File: src/rtl/press_pulse_pkg.sv
// Shared types and defaults for the push-button conditioning path.
package press_pulse_pkg;

  localparam int unsigned PP_STABLE_CYCLES_DEF = 4;
  localparam int unsigned PP_REPEAT_CYCLES_DEF = 16;

  localparam logic [1:0] S_LOW_ENC      = 2'b00;
  localparam logic [1:0] S_RISE_CHK_ENC = 2'b01;
  localparam logic [1:0] S_HIGH_ENC     = 2'b10;
  localparam logic [1:0] S_FALL_CHK_ENC = 2'b11;

  typedef enum logic [1:0] {
    S_LOW      = S_LOW_ENC,
    S_RISE_CHK = S_RISE_CHK_ENC,
    S_HIGH     = S_HIGH_ENC,
    S_FALL_CHK = S_FALL_CHK_ENC
  } pp_state_t;

endpackage

File: src/rtl/sync_2ff.sv
// Two-flop synchronizer for a single asynchronous bit; synchronous active-high reset to 0.
module sync_2ff (
  input  logic clock,
  input  logic reset,
  input  logic d,
  output logic q
);

  logic s1_q;

  always_ff @(posedge clock) begin
    if (reset) begin
      s1_q <= 1'b0;
      q    <= 1'b0;
    end else begin
      s1_q <= d;
      q    <= s1_q;
    end
  end

endmodule

File: src/rtl/press_pulse_gen.sv
// Synchronize, debounce and edge-detect a bouncy button into a one-cycle count-enable.
// Optional auto-repeat while held: define PRESS_PULSE_AUTO_REPEAT_EN.
module press_pulse_gen
  import press_pulse_pkg::*;
#(
  parameter int unsigned STABLE_CYCLES = PP_STABLE_CYCLES_DEF,
  parameter int unsigned REPEAT_CYCLES = PP_REPEAT_CYCLES_DEF
) (
  input  logic       clock,
  input  logic       reset,
  input  logic       btn_in,
  output logic       pulse_out,
  output logic       level_out,
  output logic [1:0] state_out
);

  localparam int unsigned CNT_W = $clog2(STABLE_CYCLES + 1);
  localparam logic [CNT_W-1:0] CntMax = CNT_W'(STABLE_CYCLES - 1);

  if (STABLE_CYCLES == 0 || REPEAT_CYCLES < 2) begin : g_param_check
    $error("press_pulse_gen: STABLE_CYCLES must be >= 1 and REPEAT_CYCLES >= 2");
  end

  logic             s_q;
  pp_state_t        state_q, state_d;
  logic [CNT_W-1:0] cnt_q, cnt_d;
  logic             level_d;
  logic             pulse_d;
  logic             rpt_fire;

  sync_2ff u_sync (
    .clock (clock),
    .reset (reset),
    .d     (btn_in),
    .q     (s_q)
  );

  always_comb begin
    state_d = state_q;
    cnt_d   = cnt_q;
    level_d = level_out;
    pulse_d = 1'b0;
    unique case (state_q)
      S_LOW: begin
        if (s_q) begin
          state_d = S_RISE_CHK;
          cnt_d   = '0;
        end
      end
      S_RISE_CHK: begin
        if (!s_q) begin
          state_d = S_LOW;
        end else if (cnt_q == CntMax) begin
          state_d = S_HIGH;
          level_d = 1'b1;
          pulse_d = 1'b1;
        end else begin
          cnt_d = cnt_q + CNT_W'(1);
        end
      end
      S_HIGH: begin
        if (!s_q) begin
          state_d = S_FALL_CHK;
          cnt_d   = '0;
        end
      end
      S_FALL_CHK: begin
        if (s_q) begin
          state_d = S_HIGH;
        end else if (cnt_q == CntMax) begin
          state_d = S_LOW;
          level_d = 1'b0;
        end else begin
          cnt_d = cnt_q + CNT_W'(1);
        end
      end
      default: state_d = S_LOW;
    endcase
  end

`ifdef PRESS_PULSE_AUTO_REPEAT_EN
  localparam int unsigned RPT_W = $clog2(REPEAT_CYCLES);
  localparam logic [RPT_W-1:0] RptMax = RPT_W'(REPEAT_CYCLES - 1);

  logic [RPT_W-1:0] rpt_q, rpt_d;

  // Period holds through S_FALL_CHK so release bounce does not restart it.
  always_comb begin
    rpt_d    = rpt_q;
    rpt_fire = 1'b0;
    unique case (state_q)
      S_LOW, S_RISE_CHK: rpt_d = '0;
      S_HIGH: begin
        if (rpt_q == RptMax) begin
          rpt_fire = 1'b1;
          rpt_d    = '0;
        end else begin
          rpt_d = rpt_q + RPT_W'(1);
        end
      end
      default: rpt_d = rpt_q;
    endcase
  end

  always_ff @(posedge clock) begin
    if (reset) begin
      rpt_q <= '0;
    end else begin
      rpt_q <= rpt_d;
    end
  end
`else
  assign rpt_fire = 1'b0;
`endif

  always_ff @(posedge clock) begin
    if (reset) begin
      state_q   <= S_LOW;
      cnt_q     <= '0;
      level_out <= 1'b0;
      pulse_out <= 1'b0;
    end else begin
      state_q   <= state_d;
      cnt_q     <= cnt_d;
      level_out <= level_d;
      pulse_out <= pulse_d | rpt_fire;
    end
  end

  assign state_out = state_q;

endmodule

File: config.mk
export PLATFORM = asap7
export DESIGN_NAME = press_pulse_gen
export DESIGN_NICKNAME = d
export VERILOG_FILES = /design/src/rtl/press_pulse_pkg.sv /design/src/rtl/sync_2ff.sv /design/src/rtl/press_pulse_gen.sv
export SDC_FILE = /design/constraint.sdc
export NUM_CORES = 1
export LEC_CHECK = 0
export BUFFER_PORTS_ARGS = -buffer_cell BUFx2_ASAP7_75t_R
export CAP_MARGIN = 25
export CELL_PAD_IN_SITES_DETAIL_PLACEMENT = 2
export CELL_PAD_IN_SITES_GLOBAL_PLACEMENT = 2
export CORE_MARGIN = 1.2
export CORE_UTILIZATION = 35
export CORNER = WC
export DETAILED_ROUTE_END_ITERATION = 6
export GPL_TIMING_DRIVEN = 0
export PLACE_DENSITY_LB_ADDON = 0.1
export SLEW_MARGIN = 20
export SYNTH_ARGS = -nofsm -noshare
export SYNTH_HDL_FRONTEND = slang
export SYNTH_SLANG_ARGS = --single-unit
File: constraint.sdc
# times in ps, capacitances in fF
create_clock -name clock -period 300 [get_ports clock]
set_input_delay 45 -clock clock [delete_from_list [all_inputs] [get_ports clock]]
set_output_delay 45 -clock clock [all_outputs]
set_load 5 [all_outputs]
==> results of run 1 <==
==> layout make-up <==
type | count | area [um^2] | area share
multi-input combinational | 23 | 2.95 | 0.369
sequential | 9 | 2.62 | 0.329
tap | 28 | 0.816 | 0.102
timing repair buffer | 10 | 0.744 | 0.0932
inverter | 7 | 0.335 | 0.0420
clock buffer | 4 | 0.292 | 0.0366
buffer | 2 | 0.219 | 0.0274
==> cells by family (layout without fill, tap and decap cells) <==
group                     after synthesis  count (layout)  share of synthesized area
and+or+nand+nor                        12              12                      0.221
DFF                                     9               9                      0.429
xor gates and xnor gates                2               2                     0.0524
buffers and inverters                   9              23                     0.0905
AOI/OAI and AO/OA                       9               9                      0.207
==> metrics by stage <==
stage | utilization | std cells | power [mW] | setup WS [ps]
floorplan | - | 41 | 0.0324 | 10.0
global placement | 0.476 | 75 | 0.0334 | 6.81
detailed placement | 0.476 | 75 | 0.0335 | 4.22
CTS | 0.494 | 79 | 0.0533 | 0.825
global route | 0.514 | 83 | 0.0549 | -0.235
finish | 0.514 | 83 | 0.0531 | 7.64
==> power breakdown <==
part           leakage (nW)  internal [mW]  switching, mW  total (mW)
logic                  73.2        0.00165        0.00176     0.00349
registers              23.4         0.0285       0.000781      0.0293
clock network          3.77         0.0105        0.00984      0.0203
==> repair_timing <==
action / CTS / global route
resized for setup: 0 / 0
setup endpoints to repair: 0 / 3
setup buffers: 0 / 4
==> worst paths after layout <==
check | to | startpoint | slack (ps)
worst max-delay path | cnt_q[1] | u_sync.q | 8
worst min-delay path | u_sync.s1_q | btn_in | 15
worst min register to register | u_sync.q | u_sync.s1_q | 69
worst max register to register | cnt_q[1] | u_sync.q | 8
==> Yosys cell counts <==
| cell type | count | share of area |
|---|---|---|
| AND3x1 | 3 | 0.043 |
| OA211x2 | 3 | 0.057 |
| XOR2x2 | 1 | 0.026 |
| BUFx6f | 1 | 0.024 |
| AOI21x1 | 2 | 0.038 |
| AND5x2 | 1 | 0.048 |
| BUFx2 | 1 | 0.012 |
| AO211x2 | 1 | 0.038 |
| DFFHQNx1 | 9 | 0.43 |
| INVx1 | 5 | 0.036 |
| OA31x2 | 1 | 0.036 |
| OAI21x1 | 2 | 0.038 |
| OR4x1 | 1 | 0.017 |
| XNOR2x2 | 1 | 0.026 |
| AND2x2 | 2 | 0.029 |
| OR5x1 | 1 | 0.019 |
| INVx2 | 2 | 0.019 |
| NOR2x1 | 3 | 0.043 |
| NOR2x2 | 1 | 0.024 |
==> worst reg2reg max path: stages, from the launching register on <==
cell and delay [ps]:
DFFHQNx1 107, XNOR2x2 78, OAI21x1 21, OA211x2 44, BUFx2 26
==> metal layers <==
layer  share of wire  global-route usage
M2              0.37              0.0610
M3              0.50              0.0734
M4             0.052              0.0218
M5             0.043              0.0244
M6                 0                   0
M7                 0                   0
==> state kept, by name, indices dropped and copies added, names as in the netlist <==
name	cells
state_out	2
cnt_q	3
u_sync.s1_q	1
u_sync.q	1
pulse_out	1
level_out	1
==> results.tsv, run 1 <==
stage	metric	value	unit
routing	DRT iter0 DRCs	18	
sta	relative slew slack	0.665	
sta	setup TNS	0	ps
grt	first-pass GRT wire length	184	um
yosys	Ys Warns	1	
floorplan	Ports	7	
cells_and_area	Synth-to-Final Area Change	30.2	%
routing	WL M3	58	um
worst_setup_path	CP peak stage delay	107	ps
worst_setup_path	critical path data arrival time	333	ps
worst_setup_path	CP Launch Type	flop	
floorplan	Initial Utilization	0.395	
cts	post-cts hold buffer count	0	
routing	total wire length	115	um
cts	Clock Tree Buf Depth	2	
cts	TritonCTS clock tree	done	
cts	# clock sinks	9	
floorplan	core area	15.5	um^2
cells_and_area	ratio of cells with drive above 1 in the final layout	0.527	
floorplan	chip width	6.58	um
cells_and_area	fill count	113	
placed_design	dpl cell area	7.38	um^2
sta	fin crit share	0.975	
cts	clock-pin transition on the worst setup and hold timing paths	28	ps
flow_run	maxcap violations	0	
cells_and_area	most frequent cells in the layout	14 x BUFx2, 9 x DFFHQNx1, 5 x INVx1	
worst_setup_path	Required @ worst endpoint	340	ps
cts	Worst-Skew Late Latency	57	ps
worst_setup_path	critical path depth	4	
routing	drt first pass iters	3	
worst_setup_path	CP Cell Sequence	XNOR2x2 > OAI21x1 > OA211x2 > BUFx2	
yosys	Mapped Area	6.12	um^2
routing	ANT nets after route	0	
yosys	sequential area share after synthesis	0.429	
worst_setup_path	crit path max fanout	4	
cts	CTS Buf Count	3	
worst_setup_path	critical path class	flop to flop	
cells_and_area	Diodes inserted	0	
cells_and_area	final instance area	7.98	um^2
routing	vias	406	
sta	final hold vios	0	
min_path	Hold Path Class	input pin to flop	
cts	H-tree depth	1	
sta	Setup Skew	3.38	ps
routing	WL/cell	1.39	um
routing	vias per cell	4.89	
grt	GR Overflow Total	0	
sta	final hold slack	14.7	ps
placed_design	# port buffers	6	
routing	DRC Markers	0	
run_status	status	finished clean	
sta	crit path time final	292	ps
sta	worst-margin pin slew	107	ps
power_and_ir_drop	total power per unit cell area	6660	nW/um^2
grt	pin count of the biggest net entering global routing	7	
yosys	Synth cell types	19	
worst_setup_path	Crit path buffers/inverters	1	
routing	routed wl M4	6	um
cells_and_area	fin nets	59	
floorplan	Rows	14	
placed_design	dpl hpwl	86.5	um
sta	Setup-failing EPs final	0	
cells_and_area	most common cell after layout, fill and taps aside	BUFx2	
cts	Root Buffer	BUFx2	
worst_setup_path	CP Capture Type	flop	
sta	Max Slew Vio Count	0	
yosys	syn_area_per_cell	0.149	um^2
grt	GR Util All Layers	0.0367	
yosys	Post-Syn Instances	41	
floorplan	die height	6.58	um
floorplan	die area	43.3	um^2
placed_design	GP Congestion	0.449	
power_and_ir_drop	Leak	100	nW
grt	number of global-route vias before repair	425	
min_path	WHS Path Cells	2	
routing	length of routed wiring on M2	43	um
yosys	#FFs+latches synth	9	
worst_setup_path	Top Family by Delay on Critical Path	flip-flops	
worst_setup_path	depth of the worst register-to-register path	4	
sta	fmax	3.42	GHz
yosys	Mapped Nets	44	
power_and_ir_drop	Max IR drop VDD	1630	uV
worst_setup_path	slowest CP cell	DFFHQNx1	
(Power assumes the default switching activity.)
==> inputs of run 2 (changes only) <==
--- a/config.mk
+++ b/config.mk
@@ -9,7 +9,6 @@
 export CAP_MARGIN = 25
 export CELL_PAD_IN_SITES_DETAIL_PLACEMENT = 2
 export CELL_PAD_IN_SITES_GLOBAL_PLACEMENT = 2
-export CORE_MARGIN = 1.2
 export CORE_UTILIZATION = 35
 export CORNER = WC
 export DETAILED_ROUTE_END_ITERATION = 6
==> run 2 against run 1 <==
  * Utilization down 3.1 points
  * Global-route usage up 0.71 points
  * Clock power about the same
  * Sequential share of layout area down 0.24 points
  * Non-clock buffer count unchanged
  * Critical endpoint is now state_out[1]
  * Largest cell class unchanged
  * Largest power group unchanged
==> results.tsv, run 2 (same netlist as run 1, synthesis figures left out) <==
stage	metric	value	unit
cts	Worst-Skew Late Latency	58	ps
grt	number of global-route vias before repair	446	
worst_setup_path	critical path class	flop to flop	
power_and_ir_drop	total power per unit cell area	6620	nW/um^2
floorplan	core area	16.6	um^2
sta	Setup Skew	3.57	ps
cells_and_area	max FFs per register	3	
grt	GR Util All Layers	0.0437	
sta	final hold vios	0	
worst_setup_path	critical path data arrival time	337	ps
worst_setup_path	CP Launch Type	flop	
sta	final hold slack	15.4	ps
worst_setup_path	CP peak stage delay	120	ps
routing	vias	416	
cts	TritonCTS clock tree	done	
sta	fmax	3.42	GHz
cts	H-tree depth	1	
cells_and_area	fill count	102	
cts	post-cts hold buffer count	0	
cells_and_area	most frequent cells in the layout	14 x BUFx2, 9 x DFFHQNx1, 5 x INVx1	
power_and_ir_drop	Max IR drop VDD	1770	uV
sta	Max Slew Vio Count	0	
sta	fin crit share	0.974	
worst_setup_path	slowest CP cell	DFFHQNx1	
grt	GR Overflow Total	0	
run_status	status	finished clean	
worst_setup_path	CP Cell Sequence	NOR2x2 > AND3x1 > OA211x2 > BUFx6f	
cells_and_area	ratio of cells with drive above 1 in the final layout	0.527	
grt	first-pass GRT wire length	186	um
floorplan	Initial Utilization	0.368	
cells_and_area	Top reg by flops	cnt_q	
sta	worst-margin pin slew	106	ps
cts	clock-pin transition on the worst setup and hold timing paths	29	ps
sta	Setup-failing EPs final	0	
worst_setup_path	Required @ worst endpoint	345	ps
grt	pin count of the biggest net entering global routing	7	
floorplan	die area	38.2	um^2
placed_design	dpl cell area	7.44	um^2
worst_setup_path	CP Capture Type	flop	
cts	Clock Tree Buf Depth	2	
placed_design	GP Congestion	0.463	
routing	WL/cell	1.31	um
placed_design	dpl hpwl	78.9	um
cells_and_area	most common cell after layout, fill and taps aside	BUFx2	
floorplan	Rows	15	
floorplan	die height	6.18	um
cts	Root Buffer	BUFx2	
routing	WL M3	59	um
cells_and_area	fin nets	59	
flow_run	maxcap violations	0	
sta	crit path time final	292	ps
cells_and_area	Diodes inserted	0	
floorplan	Ports	7	
cts	# clock sinks	9	
routing	drt first pass iters	1	
routing	routed wl M4	5	um
routing	length of routed wiring on M2	41	um
power_and_ir_drop	Tot Pwr	0.0532	mW
sta	RSZ-0062 raised after global routing	false	
cts	CTS Buf Count	3	
cells_and_area	final instance area	8.03	um^2
power_and_ir_drop	Leak	101	nW
routing	vias per cell	4.89	
routing	ANT nets after route	0	
worst_setup_path	crit path max fanout	6	
routing	DRC Markers	0	
placed_design	# port buffers	6	
routing	DRT iter0 DRCs	0	
min_path	Hold Path Class	input pin to flop	
sta	setup TNS	0	ps
cells_and_area	Synth-to-Final Area Change	31.2	%
sta	relative slew slack	0.668	
floorplan	chip width	6.18	um
routing	total wire length	111	um
[run 2: through the flow]
step                utilization  std cells  worst slack [ps]
global placement          0.447         77              5.47
finish                    0.483         85              7.70
detailed placement        0.447         77              5.21
global route              0.483         85              1.31
CTS                       0.465         81              2.16
floorplan                     -         41              10.0
[run 2: area by class of cell]
type,instances,area [um^2],share of cell area
plain buffers,2,0.219,0.0272
clock buffers,4,0.292,0.0363
inverters,7,0.335,0.0417
multi-input cells,23,2.95,0.367
flip-flops and latches,9,2.62,0.327
well taps,30,0.875,0.109
repair buffers,10,0.744,0.0926
[run 2: worst paths after layout]
path	from	endpoint	slack, ps	cells past startpoint
max	cnt_q[0]	state_out[1]	8	4
min reg2reg	u_sync.s1_q	u_sync.q	68	1
max reg2reg	cnt_q[0]	state_out[1]	8	4
min	btn_in	u_sync.s1_q	15	2
[run 2: routing by layer]
layer | GRT usage | share of wire
M6 | 0 | 0
M2 | 0.0793 | 0.37
M4 | 0.0304 | 0.045
M3 | 0.0830 | 0.53
M5 | 0.0240 | 0.036
M7 | 0 | 0
[run 2: power breakdown]
| part | switching (mW) | leakage (nW) | internal (mW) | total, mW |
|---|---|---|---|---|
| logic | 0.00167 | 73.8 | 0.00156 | 0.00330 |
| clock network | 0.0101 | 3.77 | 0.0105 | 0.0205 |
| registers | 0.000827 | 23.4 | 0.0285 | 0.0294 |
| total | 0.0126 | 101 | 0.0406 | 0.0532 |
[run 2: critical path, delay by kind of cell, from the launching register on]
kind	cells	cell delay, ps
and+or+nand+nor	2	90
DFF	1	120
buffers and inverters	1	23
AOI/OAI and AO/OA	1	44
[run 2: what timing repair did]
item | CTS | global route
resized for setup | 0 | 1
endpoints found under the setup margin | 0 | 3
setup buffers | 0 | 4
==> inputs of run 3 (changes only) <==
--- a/config.mk
+++ b/config.mk
@@ -9,10 +9,11 @@
 export CAP_MARGIN = 25
 export CELL_PAD_IN_SITES_DETAIL_PLACEMENT = 2
 export CELL_PAD_IN_SITES_GLOBAL_PLACEMENT = 2
-export CORE_UTILIZATION = 35
+export CORE_UTILIZATION = 32
 export CORNER = WC
 export DETAILED_ROUTE_END_ITERATION = 6
 export GPL_TIMING_DRIVEN = 0
+export MAX_ROUTING_LAYER = M5
 export PLACE_DENSITY_LB_ADDON = 0.1
 export SLEW_MARGIN = 20
 export SYNTH_ARGS = -nofsm -noshare
==> constraint.sdc (replaced) <==
# times in ps, capacitances in fF
create_clock -name clock -period 260 [get_ports clock]
set_input_delay 39 -clock clock [delete_from_list [all_inputs] [get_ports clock]]
set_output_delay 39 -clock clock [all_outputs]
set_load 5 [all_outputs]
==> run 3 against run 2 <==
  * The flow now finishes with violations (negative setup slack)
  * Combinational power up 73%
  * Sequential cell count stayed put
  * Global-route usage grew 0.95 points
  * Via count rose by 4.8%
  * Utilization is 2.1 points higher
  * Wire length up 12%
  * Clock power up 14%
  * Clock skew rose by 1.4 ps
  * Critical path depth down 1
  * Final cell count is 11% higher
  * First-iteration DRC count is the same
  * Critical endpoint is now level_out
==> results.tsv, run 3 (same netlist as run 1, synthesis figures left out) <==
stage	metric	value	unit
worst_setup_path	Setup crit end	level_out	
sta	Setup-failing EPs final	3	
run_status	violations in the final reports	negative setup slack	
worst_setup_path	CP peak stage delay	111	ps
routing	DRT iter0 DRCs	0	
routing	vias	436	
placed_design	GP Congestion	0.480	
power_and_ir_drop	total power per unit cell area	7100	nW/um^2
floorplan	Rows	15	
cts	H-tree depth	1	
worst_setup_path	worst setup path startpoint	cnt_q[0]	
cells_and_area	most frequent cells in the layout	15 x BUFx2, 9 x DFFHQNx1, 9 x BUFx3, 4 x INVx1	
grt	first-pass GRT wire length	200	um
cts	# clock sinks	9	
routing	ANT nets after route	0	
worst_setup_path	r2r setup slk	-6	ps
worst_setup_path	CP Launch Type	flop	
sta	Setup Skew	4.95	ps
cells_and_area	Synth-to-Final Area Change	44.0	%
placed_design	# port buffers	6	
min_path	Hold Path Class	input pin to flop	
worst_setup_path	CP Capture Type	flop	
cells_and_area	ratio of cells with drive above 1 in the final layout	0.609	
sta	RSZ-0062 raised after global routing	true	
worst_setup_path	slowest CP cell	DFFHQNx1	
routing	WL/cell	1.32	um
routing	vias per cell	4.64	
routing	DRC Markers	0	
sta	Max Slew Vio Count	0	
power_and_ir_drop	Max IR drop VDD	1940	uV
worst_setup_path	Top Family by Delay on Critical Path	flip-flops	
cts	Worst-Skew Late Latency	58	ps
floorplan	die height	6.37	um
worst_setup_path	critical path depth	3	
cts	clock-pin transition on the worst setup and hold timing paths	29	ps
cells_and_area	fill count	119	
grt	GR Util All Layers	0.0532	
cells_and_area	Top reg by flops	cnt_q	
worst_setup_path	crit path max fanout	5	
floorplan	Ports	7	
worst_setup_path	critical path class	flop to flop	
grt	GR Overflow Total	0	
sta	final hold vios	0	
cts	TritonCTS clock tree	done	
sta	worst-margin pin slew	87.8	ps
cts	Root Buffer	BUFx2	
cells_and_area	FF/Latch Area	2.62	um^2
sta	relative slew slack	0.726	
routing	drt first pass iters	1	
sta	final hold slack	10.8	ps
grt	pin count of the biggest net entering global routing	7	
cts	CTS Buf Count	3	
worst_setup_path	Critical R2R Launch	cnt_q[0]	
worst_setup_path	Reg-to-Reg End	level_out	
sta	post-route setup slack	-6.04	ps
worst_setup_path	critical path data arrival time	318	ps
floorplan	core area	17.5	um^2
placed_design	dpl hpwl	84.3	um
power_and_ir_drop	Leak	121	nW
flow_run	maxcap violations	0	
sta	fin crit share	1.02	
worst_setup_path	depth of the worst register-to-register path	3	
worst_setup_path	Crit path buffers/inverters	1	
routing	total wire length	124	um
cells_and_area	Diodes inserted	0	
cells_and_area	max FFs per register	3	
worst_setup_path	Required @ worst endpoint	312	ps
cts	Clock Tree Buf Depth	2	
run_status	status	finished, violations left	
sta	setup TNS	-8.89	ps
cells_and_area	Multi-input gate area	2.95	um^2
cells_and_area	fin nets	68	
sta	crit path time final	266	ps
sta	fmax	3.76	GHz
floorplan	Initial Utilization	0.350	
floorplan	chip width	6.37	um
cts	post-cts hold buffer count	0	
cells_and_area	final core occ	0.504	
grt	number of global-route vias before repair	471	
floorplan	die area	40.6	um^2
cells_and_area	most common cell after layout, fill and taps aside	BUFx2	
min_path	hold path startpoint	btn_in	
worst_setup_path	CP Cell Sequence	BUFx3 > OR4x1 > AO211x2	
## run 3: how the worst min path moves through the flow
stage | to | slack (ps) | cells after the start
final | u_sync.s1_q | 11 | 2
after floorplan | u_sync.q | 34 | 1
after global routing | u_sync.s1_q | 7 | 2
after detailed placement | u_sync.q | 68 | 1
after global placement | u_sync.q | 67 | 1
after CTS | u_sync.s1_q | 9 | 2
## run 3: routing by layer
layer	up-vias	part of all wire	wire, um	GRT usage
M7	-	0	0	-
M6	0	0	0	-
M5	0	0.065	8	0.0282
M4	11	0.048	6	0.0184
M3	14	0.50	62	0.0815
M2	227	0.38	47	0.0731
M1	184	-	-	-
## run 3: per-stage QoR
stage	total power [mW]	std cells	setup slack, ps	cell area [um^2]
floorplan	0.0374	41	-28.2	6.14
global placement	0.0386	77	-32.4	7.45
detailed placement	0.0387	77	-36.8	7.45
CTS	0.0625	88	-11.4	8.33
global route	0.0650	94	-15.2	8.82
finish	0.0626	94	-6.04	8.82
## run 3: report_power, final
part	total, mW	switching [mW]	internal (mW)
logic	0.00571	0.00254	0.00308
clock network	0.0233	0.0112	0.0121
registers	0.0336	0.000691	0.0329
## run 3: what timing repair did
item                                    4_1_cts  5_1_grt
setup buffers                                 9        6
gates resized for setup                       8        3
pin swaps                                     8        7
endpoints found under the hold margin         0        0
endpoints found under the setup margin        6        9
## run 3: worst reg2reg max path, stage delays in order (launching register included)
cell and delay (ps):
DFFHQNx1 111, BUFx3 48, OR4x1 61, AO211x2 40
## run 3: layout make-up
cell class | count | share of cell area
repair buffers | 21 | 0.197
multi-input cells | 23 | 0.334
well taps | 30 | 0.0992
inverters | 7 | 0.0397
clock buffers | 4 | 0.0331
flip-flops and latches | 9 | 0.298
